$ cat src/rtl/alu_arb_pkg.sv
// Shared widths, opcodes and controller states for the two-port ALU sequencer.
package alu_arb_pkg;

    localparam int unsigned DATA_W = 4;
    localparam int unsigned OP_W   = 4;
    localparam int unsigned RES_W  = 8;

    localparam logic [OP_W-1:0] OP_OR_RED  = 4'h0;
    localparam logic [OP_W-1:0] OP_AND_RED = 4'h1;
    localparam logic [OP_W-1:0] OP_XOR_RED = 4'h2;
    localparam logic [OP_W-1:0] OP_AND_NZ  = 4'h3;
    localparam logic [OP_W-1:0] OP_OR_NZ   = 4'h4;
    localparam logic [OP_W-1:0] OP_XOR_NZ  = 4'h5;
    localparam logic [OP_W-1:0] OP_GT      = 4'h6;
    localparam logic [OP_W-1:0] OP_LT      = 4'h7;
    localparam logic [OP_W-1:0] OP_EQZ     = 4'h8;
    localparam logic [OP_W-1:0] OP_EQ      = 4'h9;
    localparam logic [OP_W-1:0] OP_ADD     = 4'hA;
    localparam logic [OP_W-1:0] OP_SUB     = 4'hB;
    localparam logic [OP_W-1:0] OP_MUL     = 4'hC;
    localparam logic [OP_W-1:0] OP_SHR     = 4'hD;
    localparam logic [OP_W-1:0] OP_SHL     = 4'hE;
    localparam logic [OP_W-1:0] OP_NOT     = 4'hF;

    typedef enum logic [1:0] {
        ST_IDLE,
        ST_EXEC,
        ST_RESP
    } state_t;

endpackage

$ cat src/rtl/alu_datapath.sv
// Combinational 4-bit ALU: (op, a, b) -> 8-bit result; unused result bits are zero.
module alu_datapath
    import alu_arb_pkg::*;
(
    input  logic [OP_W-1:0]   op,
    input  logic [DATA_W-1:0] a,
    input  logic [DATA_W-1:0] b,
    output logic [RES_W-1:0]  result
);

    logic [RES_W-1:0] a_ext;
    logic [RES_W-1:0] b_ext;

    assign a_ext = {4'b0, a};
    assign b_ext = {4'b0, b};

    always_comb begin
        result = '0;
        case (op)
            OP_OR_RED:  result[0] = |a;
            OP_AND_RED: result[0] = &a;
            OP_XOR_RED: result[0] = ^a;
            OP_AND_NZ:  result[0] = (a & b) != '0;
            OP_OR_NZ:   result[0] = (a | b) != '0;
            OP_XOR_NZ:  result[0] = (a ^ b) != '0;
            OP_GT:      result[0] = a > b;
            OP_LT:      result[0] = a < b;
            OP_EQZ:     result[0] = a == '0;
            OP_EQ:      result[0] = a == b;
            OP_ADD:     result = a_ext + b_ext;
            OP_SUB:     result = {4'b0, a - b};
            OP_MUL:     result = a_ext * b_ext;
            // Shift amounts past the operand width naturally yield zero.
            OP_SHR:     result = {4'b0, a >> b};
            OP_SHL:     result = a_ext << b;
            OP_NOT:     result = {4'b0, ~a};
            default:    result = '0;
        endcase
    end

endmodule

$ cat src/rtl/alu_arbiter.sv
// Round-robin sequencer sharing one ALU datapath between two requesters,
// returning tagged registered results over a valid/ready channel.
module alu_arbiter
    import alu_arb_pkg::*;
(
    input  logic              clk,
    input  logic              rst_n,
    input  logic [1:0]        req_valid,
    output logic [1:0]        req_ready,
    input  logic [OP_W-1:0]   req0_op,
    input  logic [DATA_W-1:0] req0_a,
    input  logic [DATA_W-1:0] req0_b,
    input  logic [OP_W-1:0]   req1_op,
    input  logic [DATA_W-1:0] req1_a,
    input  logic [DATA_W-1:0] req1_b,
    output logic              rsp_valid,
    input  logic              rsp_ready,
    output logic              rsp_id,
    output logic [RES_W-1:0]  rsp_data,
    output logic [7:0]        op_count
);

    state_t state_q, state_d;

    logic [OP_W-1:0]   op_q;
    logic [DATA_W-1:0] a_q, b_q;
    logic              id_q;
    logic              last_grant_q;
    logic              rsp_valid_q;
    logic              rsp_id_q;
    logic [RES_W-1:0]  rsp_data_q;
    logic [7:0]        op_count_q;

    logic              winner;
    logic              accept;
    logic              rsp_fire;
    logic [RES_W-1:0]  alu_result;

    always_comb begin
        // On a tie the requester that was not served last wins.
        winner = ~last_grant_q;
        if (req_valid == 2'b01) begin
            winner = 1'b0;
        end else if (req_valid == 2'b10) begin
            winner = 1'b1;
        end

        accept    = (state_q == ST_IDLE) && (req_valid != 2'b00);
        req_ready = 2'b00;
        if (accept) begin
            req_ready[winner] = 1'b1;
        end

        rsp_fire = rsp_valid_q && rsp_ready;

        state_d = state_q;
        case (state_q)
            ST_IDLE: if (accept)   state_d = ST_EXEC;
            ST_EXEC:               state_d = ST_RESP;
            ST_RESP: if (rsp_fire) state_d = ST_IDLE;
            default:               state_d = ST_IDLE;
        endcase
    end

    always_ff @(posedge clk or negedge rst_n) begin
        if (!rst_n) begin
            state_q      <= ST_IDLE;
            op_q         <= '0;
            a_q          <= '0;
            b_q          <= '0;
            id_q         <= 1'b0;
            last_grant_q <= 1'b1;
            rsp_valid_q  <= 1'b0;
            rsp_id_q     <= 1'b0;
            rsp_data_q   <= '0;
            op_count_q   <= '0;
        end else begin
            state_q <= state_d;
            if (accept) begin
                op_q <= winner ? req1_op : req0_op;
                a_q  <= winner ? req1_a  : req0_a;
                b_q  <= winner ? req1_b  : req0_b;
                id_q <= winner;
            end
            if (state_q == ST_EXEC) begin
                rsp_data_q  <= alu_result;
                rsp_id_q    <= id_q;
                rsp_valid_q <= 1'b1;
            end
            if (state_q == ST_RESP && rsp_fire) begin
                rsp_valid_q  <= 1'b0;
                op_count_q   <= op_count_q + 8'd1;
                last_grant_q <= rsp_id_q;
            end
        end
    end

    alu_datapath u_datapath (
        .op     (op_q),
        .a      (a_q),
        .b      (b_q),
        .result (alu_result)
    );

    assign rsp_valid = rsp_valid_q;
    assign rsp_id    = rsp_id_q;
    assign rsp_data  = rsp_data_q;
    assign op_count  = op_count_q;

endmodule

$ cat config.mk
export PLATFORM = ihp-sg13g2
export DESIGN_NAME = alu_arbiter
export DESIGN_NICKNAME = d
export VERILOG_FILES = /design/src/rtl/alu_arb_pkg.sv /design/src/rtl/alu_datapath.sv /design/src/rtl/alu_arbiter.sv
export SDC_FILE = /design/constraint.sdc
export NUM_CORES = 1
export LEC_CHECK = 0
export BUFFER_PORTS_ARGS = -buffer_cell sg13g2_buf_2
export CAP_MARGIN = 20
export CORE_MARGIN = 22
export CORE_UTILIZATION = 45
export CTS_BUF_LIST = sg13g2_buf_2
export CTS_CLUSTER_DIAMETER = 50
export DETAILED_ROUTE_END_ITERATION = 6
export PLACE_DENSITY = 0.73
export SLEW_MARGIN = 20
export SYNTH_ARGS = -nofsm -noshare
export SYNTH_HDL_FRONTEND = slang
export SYNTH_SLANG_ARGS = --single-unit
$ cat constraint.sdc
create_clock -name clk -period 4.06 [get_ports clk]
set_input_delay 0.203 -clock clk [delete_from_list [all_inputs] [get_ports clk]]
set_output_delay 0.203 -clock clk [all_outputs]
set_load 0.02 [all_outputs]
==> summary.txt, run 1 <==
Drt
  – Detailed Route WL: 11100 um
  – Vias per cell: 6.40
  – Number of iterations in the first detailed-routing pass: 4
  – Post-route DRC: 0
  – Antenna-violating nets left: 0
  – Vias: 2906
  – DR iter-0 viols: 173
  – Drt wl/cell: 24.5 um

Logic synthesis
  – Synth unique cells: 35
  – Register area share after synthesis: 30.5%
  – Most frequent cell after synthesis: o21ai_1
  – Synthesis-stage register bit count: 34
  – Avg Inst Size Synth: 14.0 sq um
  – Syn nets: 421
  – Synth cell count leaders: o21ai_1, a21oi_1, dfrbpq_1, nor2_1, nand2_1
  – Synth top area share: 30.5%
  – Ys Warns: 1
  – Post-Syn Area: 5470 sq um
  – Cell taking the most area after synthesis: dfrbpq_1
  – Synth area leaders: dfrbpq_1, mux2_1, o21ai_1
  – Top FF cell, synth: dfrbpq_1
  – Mapped Cells: 392

Placement
  – # port buffers: 48
  – Dpl hpwl: 8970 um
  – Global placement routability congestion: 0.544

Worst setup path
  – Crit path buf inv count: 3
  – Max incr delay on CP: 0.25 ns
  – Setup CP Type: register to register
  – CP max-delay cell: dfrbpq_1
  – Family with the most delay on the worst path: XOR/XNOR gates
  – Crit path launch type: register
  – Crit. End Element: register
  – Crit path DAT: 1.99 ns
  – Critical path required time: 4.17 ns
  – Crit-path cells: buf_1 > buf_1 > buf_1 > nand2_2 > xnor2_1 > xor2_1 > xnor2_1 > xnor2_1 > a21oi_1 > o21ai_1
  – CP max FO: 8

Clock tree
  – Clock Sinks: 34
  – CTS tree: done
  – Root Buffer: buf_2
  – H-tree lvl count: 3
  – Post-CTS sizing: 0
  – Reg clk slew, reported paths: 0.06 ns
  – Clk Latency, worst-skew pair: 0.24 ns
  – Clock Tree Buf Depth: 2
  – # Post-CTS Setup Buffers: 0
  – Inserted Clock Buffers: 9
  – CTS Hold Bufs: 0

STA
  – Slew @ Worst Pin: 0.368 ns
  – Period utilisation layout: 46.2%
  – Final Hold Vio Count: 0
  – Slew Viols, Final: 0
  – Max-fanout violation count: 0
  – Finish-stage setup viols: 0
  – Post-layout minimum cycle time: 1.87 ns
  – Unrepaired setup endpoints after global routing: false
  – Clock skew: 0.00721 ns
  – Achievable frequency: 0.534 GHz
  – Setup TNS: 0 ns
  – Max-slew headroom: 85.3%

Floorplanning
  – Die ar.: 23800 sq um
  – FP Rows: 28
  – Die width: 154 um
  – Well Taps: 0
  – Initial Utilization: 47.0%
  – Die height: 154 um
  – IO Pins: 49
  – Core Region: 11600 sq um

Layout
  – Fill cells: 725
  – Ant. Diodes: 0
  – Final net count: 479
  – Area grow syn2layout: 5.01%
  – Layout cell share with drive strength beyond 1: 15.4%
  – Fin util: 49.4%

Global route
  – Overall global routing resource usage: 6.30%
  – Vias in the first global route: 2829
  – Grt ovf: 0
  – Largest net degree at the start of global routing: 9
  – Antenna violations before repair: 0
  – Global-route wire length before repair: 17500 um

Power
  – Tot Pwr: 2.07 mW
  – Leakage: 388 nW
  – Worst VDD drop: 2.69 mV
  – PwrDens: 361 nW/um^2

Job
  – MaxCap Viol Count: 0

Hold path
  – Worst hold path type: input pin to register

Run status
  – Status: finished, final reports clean
final timing paths:
path                        startpoint     endpoint  slack (ns)  cells after the start
max                             b_q[2]  rsp_data[4]        2.19                     10
min                          req1_a[3]       a_q[3]        0.16                      3
max reg2reg                     b_q[2]  rsp_data[4]        2.19                     10
min reg2reg                rsp_data[1]  rsp_data[1]        0.29                      2
max in group asynchronous        rst_n      op_q[1]        3.56                      2
min in group asynchronous        rst_n    rsp_valid        0.20                      1
sequential cells by signal, indices dropped and copies added (netlist names):
signal,count
op_count,8
last_grant_q,1
rsp_id,1
id_q,1
rsp_data,8
state_q,2
rsp_valid,1
a_q,4
op_q,4
b_q,4
metrics by stage:
step | cells | area [sq um] | setup WS, ns | hold WS, ns
finish | 454 | 5740 | 2.19 | 0.156
detailed placement | 439 | 5630 | 2.24 | 0.280
floorplan | 392 | 5470 | 2.70 | 0.290
global route | 454 | 5740 | 2.02 | 0.122
global placement | 439 | 5630 | 2.26 | 0.271
CTS | 454 | 5740 | 2.21 | 0.143
cells by family (layout without fill, tap and decap cells):
group / count (synthesis) / after routing / synth area share (%)
buf+inv: 53 / 115 / 11.3
mux: 21 / 21 / 7.00
flops: 34 / 34 / 30.5
compound gates: 100 / 100 / 18.4
xor+xnor: 30 / 30 / 7.96
simple gates: 154 / 154 / 24.9
cell type report:
type | count | area (sq um) | area share [%]
Inverter | 21 | 116 | 2.02
Timing Repair Buffer | 79 | 660 | 11.5
Clock buffer | 9 | 81.6 | 1.42
Clock inverter | 6 | 32.7 | 0.569
Sequential cell | 34 | 1670 | 29.0
Multi-Input combinational cell | 305 | 3190 | 55.5
layout by cell type (no fill, tap or decap), types with 18 or more instances in the layout:
master	Yosys	final
nand2b_1	19	19
o21ai_1	35	35
a21oi_1	34	34
a22oi_1	18	18
nand2_1	32	32
mux2_1	20	20
nor2_1	33	33
buf_1	10	31
buf_2	10	57
inv_1	20	26
dfrbpq_1	34	34
xnor2_1	19	19
report_power, final:
group	switching, mW	internal (mW)	total (mW)
Sequential	0.100	0.644	0.744
Clock	0.0751	0.0479	0.123
Combinational	0.712	0.492	1.20
Total	0.888	1.18	2.07
worst min-delay path, stage by stage:
cell and delay [ns]:
buf_2 0.05, a221oi_1 0.06, inv_1 0.03
metal layers:
layer	share of wire, %	track usage [%]	wire length (um)
Metal5	0	0	0
Metal4	4.5	0	503
Metal3	46	10.3	5100
Metal2	50	15.5	5520
Power figures use the tool's default switching activity.
==> inputs of run 2 (changes only) <==
Settings changed: PLACE_DENSITY 0.73 to 0.76.
Clock period 4.06 ns to 1.7 ns, I/O delays scaled along.
==> run 2 against run 1 <==
Compared with the run above: largest cell class unchanged; fmax rose by 20%; highest routed layer unchanged; wire length fell by 2.4%; sequential power rose by 140%; combinational power rose by 140%; largest power group unchanged; sequential share of layout area fell by 0.66 points; global-route usage fell by 0.14 points.
==> summary.txt, run 2 (synthesized netlist as in run 1, its figures left out) <==
Clock tree
  – Clock Sinks: 34 (unchanged)
  – Root Buffer: buf_2
  – Inserted Clock Buffers: 9 (unchanged)
  – H-tree lvl count: 3 (unchanged)
  – Clk Latency, worst-skew pair: 0.25 ns (about the same)
  – CTS tree: done
  – Clock Tree Buf Depth: 2 (unchanged)
  – # Post-CTS Setup Buffers: 0 (unchanged)
  – Reg clk slew, reported paths: 0.06 ns (about the same)

STA
  – Slew @ Worst Pin: 0.429 ns (+0.0611 ns)
  – Finish-stage setup viols: 0 (unchanged)
  – Achievable frequency: 0.641 GHz (+20%)
  – Max-slew headroom: 82.9% (-2.4 points)
  – Setup TNS: 0 ns (unchanged)
  – Post-layout minimum cycle time: 1.56 ns (-0.313 ns)
  – Clock skew: 0.00317 ns (-0.00404 ns)
  – Slew Viols, Final: 0 (unchanged)
  – Max-fanout violation count: 0 (unchanged)
  – Unrepaired setup endpoints after global routing: false
  – Final Hold Vio Count: 0 (unchanged)
  – Period utilisation layout: 91.8% (+46 points)

Drt
  – Drt wl/cell: 23.3 um (-4.9%)
  – Number of iterations in the first detailed-routing pass: 4 (unchanged)
  – Post-route DRC: 0 (unchanged)
  – Vias: 2874 (-1.1%)
  – Detailed Route WL: 10900 um (-2.4%)
  – Antenna-violating nets left: 0 (unchanged)
  – DR iter-0 viols: 129 (-25%)
  – Vias per cell: 6.17 (-3.6%)

Layout
  – Fill cells: 709 (-2.2%)
  – Commonest cells after routing, fill and taps aside: buf_2, o21ai_1, buf_1, a21oi_1
  – Commonest non-fill, non-tap cell in the layout: buf_2
  – Final Non-Filler Cells: 466 (+2.6%)
  – Ant. Diodes: 0 (unchanged)
  – Fin area: 5880 sq um (+2.4%)
  – Final net count: 491 (+2.5%)
  – Area grow syn2layout: 7.56%
  – Fin util: 50.6% (+1.2 points)
  – Layout cell share with drive strength beyond 1: 16.3% (+0.89 points)

Worst setup path
  – Max incr delay on CP: 0.25 ns (about the same)
  – Reg2Reg Capture Point: rsp_data[4]
  – CP max FO: 6 (-2)
  – Worst R2R Start: b_q[1]
  – Critical path required time: 1.83 ns (-2.34 ns)
  – Internal reg-to-reg setup slack: 0.14 ns (-2.05 ns)
  – CP max-delay cell: dfrbpq_1
  – Crit path launch type: register
  – Setup CP Type: register to register
  – Crit path DAT: 1.69 ns (-0.30 ns)
  – Worst r2r path cells: 9 (-1)
  – Crit-path cells: buf_1 > buf_1 > and2_1 > nand4_1 > o21ai_1 > xnor2_1 > xnor2_1 > a21oi_1 > o21ai_1
  – Critical Path Start: b_q[1]
  – Crit. End Element: register

Run status
  – Status: finished, final reports clean

Floorplanning
  – Die width: 154 um (unchanged)
  – Well Taps: 0 (unchanged)
  – Die ar.: 23800 sq um (unchanged)
  – Core Region: 11600 sq um (unchanged)
  – Die height: 154 um (unchanged)
  – IO Pins: 49 (unchanged)
  – FP Rows: 28 (unchanged)
  – Initial Utilization: 47.0% (unchanged)

Global route
  – Largest net degree at the start of global routing: 9 (unchanged)
  – Antenna violations before repair: 0 (unchanged)
  – Vias in the first global route: 2776 (-1.9%)
  – Global-route wire length before repair: 16900 um (-2.9%)
  – Grt ovf: 0 (unchanged)
  – Overall global routing resource usage: 6.16% (-0.14 points)

Power
  – Leakage: 384 nW (-1.0%)
  – Tot Pwr: 4.98 mW (+140%)
  – Worst VDD drop: 13.7 mV (+410%)
  – PwrDens: 846 nW/um^2 (+130%)

Placement
  – Placed Area: 5720 sq um (+1.5%)
  – Inst Count DP: 448 (+2.1%)
  – Dpl hpwl: 8890 um (-0.90%)
  – Global placement routability congestion: 0.531 (-2.3%)
  – # port buffers: 48 (unchanged)

Hold path
  – Hold path depth: 4 (+1)
  – Worst hold path type: input pin to register
  – Hold path endpoint: a_q[3]
  – Hold_sp: req0_a[3]

Job
  – MaxCap Viol Count: 0 (unchanged)
## run 2: cell count changes in the layout (fill, tap and decap cells not counted), sizes merged
cell,previous run,this run
buf,88,97
dlygate4sd3,0,3
## run 2: critical path, delay by kind of cell, from the launching register on
kind | cells | cell delay, ns
DFF | 1 | 0.25
and+or+nand+nor | 2 | 0.31
xor gates and xnor gates | 2 | 0.25
buffers and inverters | 2 | 0.34
AOI/OAI and AO/OA | 3 | 0.28
## run 2: metrics by stage
step                hold WS, ns  setup WS [ns]
floorplan                 0.182          0.344
global placement          0.270          0.181
detailed placement        0.271          0.132
CTS                      0.0109          0.114
global route             0.0483        0.00481
finish                   0.0724          0.139
## run 2: cell type report
| type | instances | area, sq um | area share [%] |
|---|---|---|---|
| clock inverters | 6 | 32.7 | 0.555 |
| inverters | 21 | 116 | 1.97 |
| flip-flops and latches | 34 | 1670 | 28.3 |
| clock buffers | 9 | 81.6 | 1.39 |
| multi-input cells | 305 | 3190 | 54.2 |
| repair buffers | 91 | 798 | 13.6 |
## run 2: worst max path at each step
stage / endpoint / slack (ns)
2_1_floorplan: rsp_data[5] / 0.34
3_3_place_gp: rsp_data[5] / 0.18
3_5_place_dp: rsp_data[5] / 0.13
4_1_cts: rsp_data[5] / 0.11
5_1_grt: rsp_data[7] / 0.005
6_report: rsp_data[4] / 0.14
## run 2: routing by layer
metal / vias to the layer above / global-route usage, % / wire (um)
Metal1: 1514 / - / -
Metal2: 1286 / 14.4 / 5460
Metal3: 74 / 10.7 / 5050
Metal4: 0 / 0 / 350
Metal5: - / 0 / 0
## run 2: power by group
group          internal [mW]  switching, mW  total [mW]
clock network          0.114          0.191       0.306
registers               1.54          0.239        1.78
logic                   1.24           1.66        2.89
total                   2.89           2.09        4.98
## run 2: timing repair
item | CTS | global route
resized for setup | 0 | 2
hold endpoints to repair | 0 | 3
hold buffers | 0 | 3
endpoints found under the setup margin | 0 | 2
==> inputs of run 3 (changes only) <==
Settings changed: MAX_ROUTING_LAYER set to Metal4.
==> run 3 against run 2 <==
Compared with the run above: sequential power barely moved; count of clock-buffer cells in the layout did not move; flip-flop and latch count did not move; worst setup slack got worse by 0.0089 ns; global-route usage rose by 2.4 points; critical path depth did not move.
==> summary.txt, run 3 (synthesized netlist as in run 1, its figures left out) <==
Run status
  – Status: finished, final reports clean

Worst setup path
  – Internal reg-to-reg setup slack: 0.13 ns (about the same)
  – Crit. End Element: register
  – Max incr delay on CP: 0.25 ns (about the same)
  – CP max FO: 6 (unchanged)
  – CP max-delay cell: dfrbpq_1
  – Reg2Reg Capture Point: rsp_data[4]
  – Critical path required time: 1.82 ns (about the same)
  – Crit-path cells: buf_1 > buf_1 > and2_1 > nand4_1 > o21ai_1 > xnor2_1 > xnor2_1 > a21oi_1 > o21ai_1
  – Worst r2r path cells: 9 (unchanged)
  – Setup CP Type: register to register
  – Worst R2R Start: b_q[1]
  – Crit path DAT: 1.69 ns (about the same)
  – Crit path launch type: register

STA
  – Setup TNS: 0 ns (unchanged)
  – Achievable frequency: 0.637 GHz (-0.57%)
  – Unrepaired setup endpoints after global routing: false
  – Period utilisation layout: 92.3% (+0.52 points)
  – Max-slew headroom: 82.6% (-0.25 points)
  – Post-layout minimum cycle time: 1.57 ns (+0.00888 ns)
  – Slew @ Worst Pin: 0.435 ns (+0.00622 ns)
  – Final Hold Vio Count: 0 (unchanged)
  – Finish-stage setup viols: 0 (unchanged)
  – Max-fanout violation count: 0 (unchanged)
  – Slew Viols, Final: 0 (unchanged)
  – Clock skew: 0.00462 ns (+0.00145 ns)

Global route
  – Global-route wire length before repair: 17000 um (+0.38%)
  – Overall global routing resource usage: 8.59% (+2.4 points)
  – Grt ovf: 0 (unchanged)
  – Largest net degree at the start of global routing: 9 (unchanged)
  – Antenna violations before repair: 0 (unchanged)
  – Vias in the first global route: 2799 (+0.83%)

Placement
  – Dpl hpwl: 8890 um (unchanged)
  – Global placement routability congestion: 0.660 (+24%)
  – # port buffers: 48 (unchanged)
  – Placed Area: 5720 sq um (unchanged)

Layout
  – Ant. Diodes: 0 (unchanged)
  – Area grow syn2layout: 7.56% (unchanged)
  – Final net count: 491 (unchanged)
  – Fin area: 5880 sq um (unchanged)
  – Layout cell share with drive strength beyond 1: 16.3% (unchanged)
  – Commonest cells after routing, fill and taps aside: buf_2, o21ai_1, buf_1, a21oi_1
  – Commonest non-fill, non-tap cell in the layout: buf_2
  – Fin util: 50.6% (unchanged)

Clock tree
  – H-tree lvl count: 3 (unchanged)
  – Clk Latency, worst-skew pair: 0.25 ns (about the same)
  – Reg clk slew, reported paths: 0.06 ns (about the same)
  – Inserted Clock Buffers: 9 (unchanged)
  – CTS tree: done
  – Root Buffer: buf_2
  – Clock Sinks: 34 (unchanged)
  – Clock Tree Buf Depth: 2 (unchanged)

Drt
  – Detailed Route WL: 10900 um (about the same)
  – DR iter-0 viols: 121 (-6.2%)
  – Drt wl/cell: 23.3 um (about the same)
  – Vias: 2893 (+0.66%)
  – Antenna-violating nets left: 0 (unchanged)
  – Vias per cell: 6.21 (+0.66%)
  – Post-route DRC: 0 (unchanged)
  – Number of iterations in the first detailed-routing pass: 4 (unchanged)

Power
  – Leakage: 384 nW (unchanged)
  – Tot Pwr: 4.97 mW (-0.16%)
  – Worst VDD drop: 13.7 mV (about the same)
  – PwrDens: 845 nW/um^2 (-0.16%)

Hold path
  – Worst hold path type: input pin to asynchronous set/reset pin

Job
  – MaxCap Viol Count: 0 (unchanged)

Floorplanning
  – Die ar.: 23800 sq um (unchanged)
  – Die height: 154 um (unchanged)
  – Well Taps: 0 (unchanged)
  – FP Rows: 28 (unchanged)
  – IO Pins: 49 (unchanged)
  – Core Region: 11600 sq um (unchanged)
  – Die width: 154 um (unchanged)
  – Initial Utilization: 47.0% (unchanged)
## run 3: cell type report
class                           count  area [sq um]
Fill cell                         709          5750
Multi-Input combinational cell    305          3190
Sequential cell                    34          1670
Timing Repair Buffer               91           798
Inverter                           21           116
Clock buffer                        9          81.6
Clock inverter                      6          32.7
## run 3: report_power, final
group          internal, mW  switching, mW
Clock                 0.114          0.185
Combinational          1.24           1.65
Sequential             1.54          0.241
Total                  2.89           2.08
## run 3: repair_timing
item                                    4_1_cts  5_1_grt
setup buffers                                 0        0
hold buffers                                  0        3
hold endpoints to repair                      0        3
resized for setup                             0        2
endpoints found under the setup margin        0        1
## run 3: worst max path at each step
stage / from / endpoint / depth (start not counted)
floorplan: b_q[1] / rsp_data[5] / 9
global route: b_q[1] / rsp_data[7] / 8
global placement: b_q[2] / rsp_data[5] / 8
CTS: b_q[2] / rsp_data[5] / 8
finish: b_q[1] / rsp_data[4] / 9
detailed placement: b_q[2] / rsp_data[5] / 8
## run 3: metrics by stage
step / worst slack [ns] / std cells / hold WS, ns
floorplan: 0.344 / 392 / 0.182
detailed placement: 0.132 / 448 / 0.271
CTS: 0.114 / 463 / 0.0109
finish: 0.130 / 466 / 0.0796
global placement: 0.181 / 448 / 0.270
global route: 0.00696 / 466 / 0.0481
## run 3: critical path: cells and delay by family, from the launching register on
kind                      cells  cell delay, ns
xor gates and xnor gates      2            0.25
DFF                           1            0.25
buffers and inverters         2            0.35
and+or+nand+nor               2            0.31
AOI/OAI and AO/OA             3            0.28
## run 3: per-layer routing
metal | vias up | global-route usage [%] | wire (um)
Metal1 | 1515 | - | -
Metal2 | 1300 | 14.5 | 5370
Metal3 | 78 | 10.6 | 5110
Metal4 | 0 | 0 | 382
Metal5 | - | - | 0
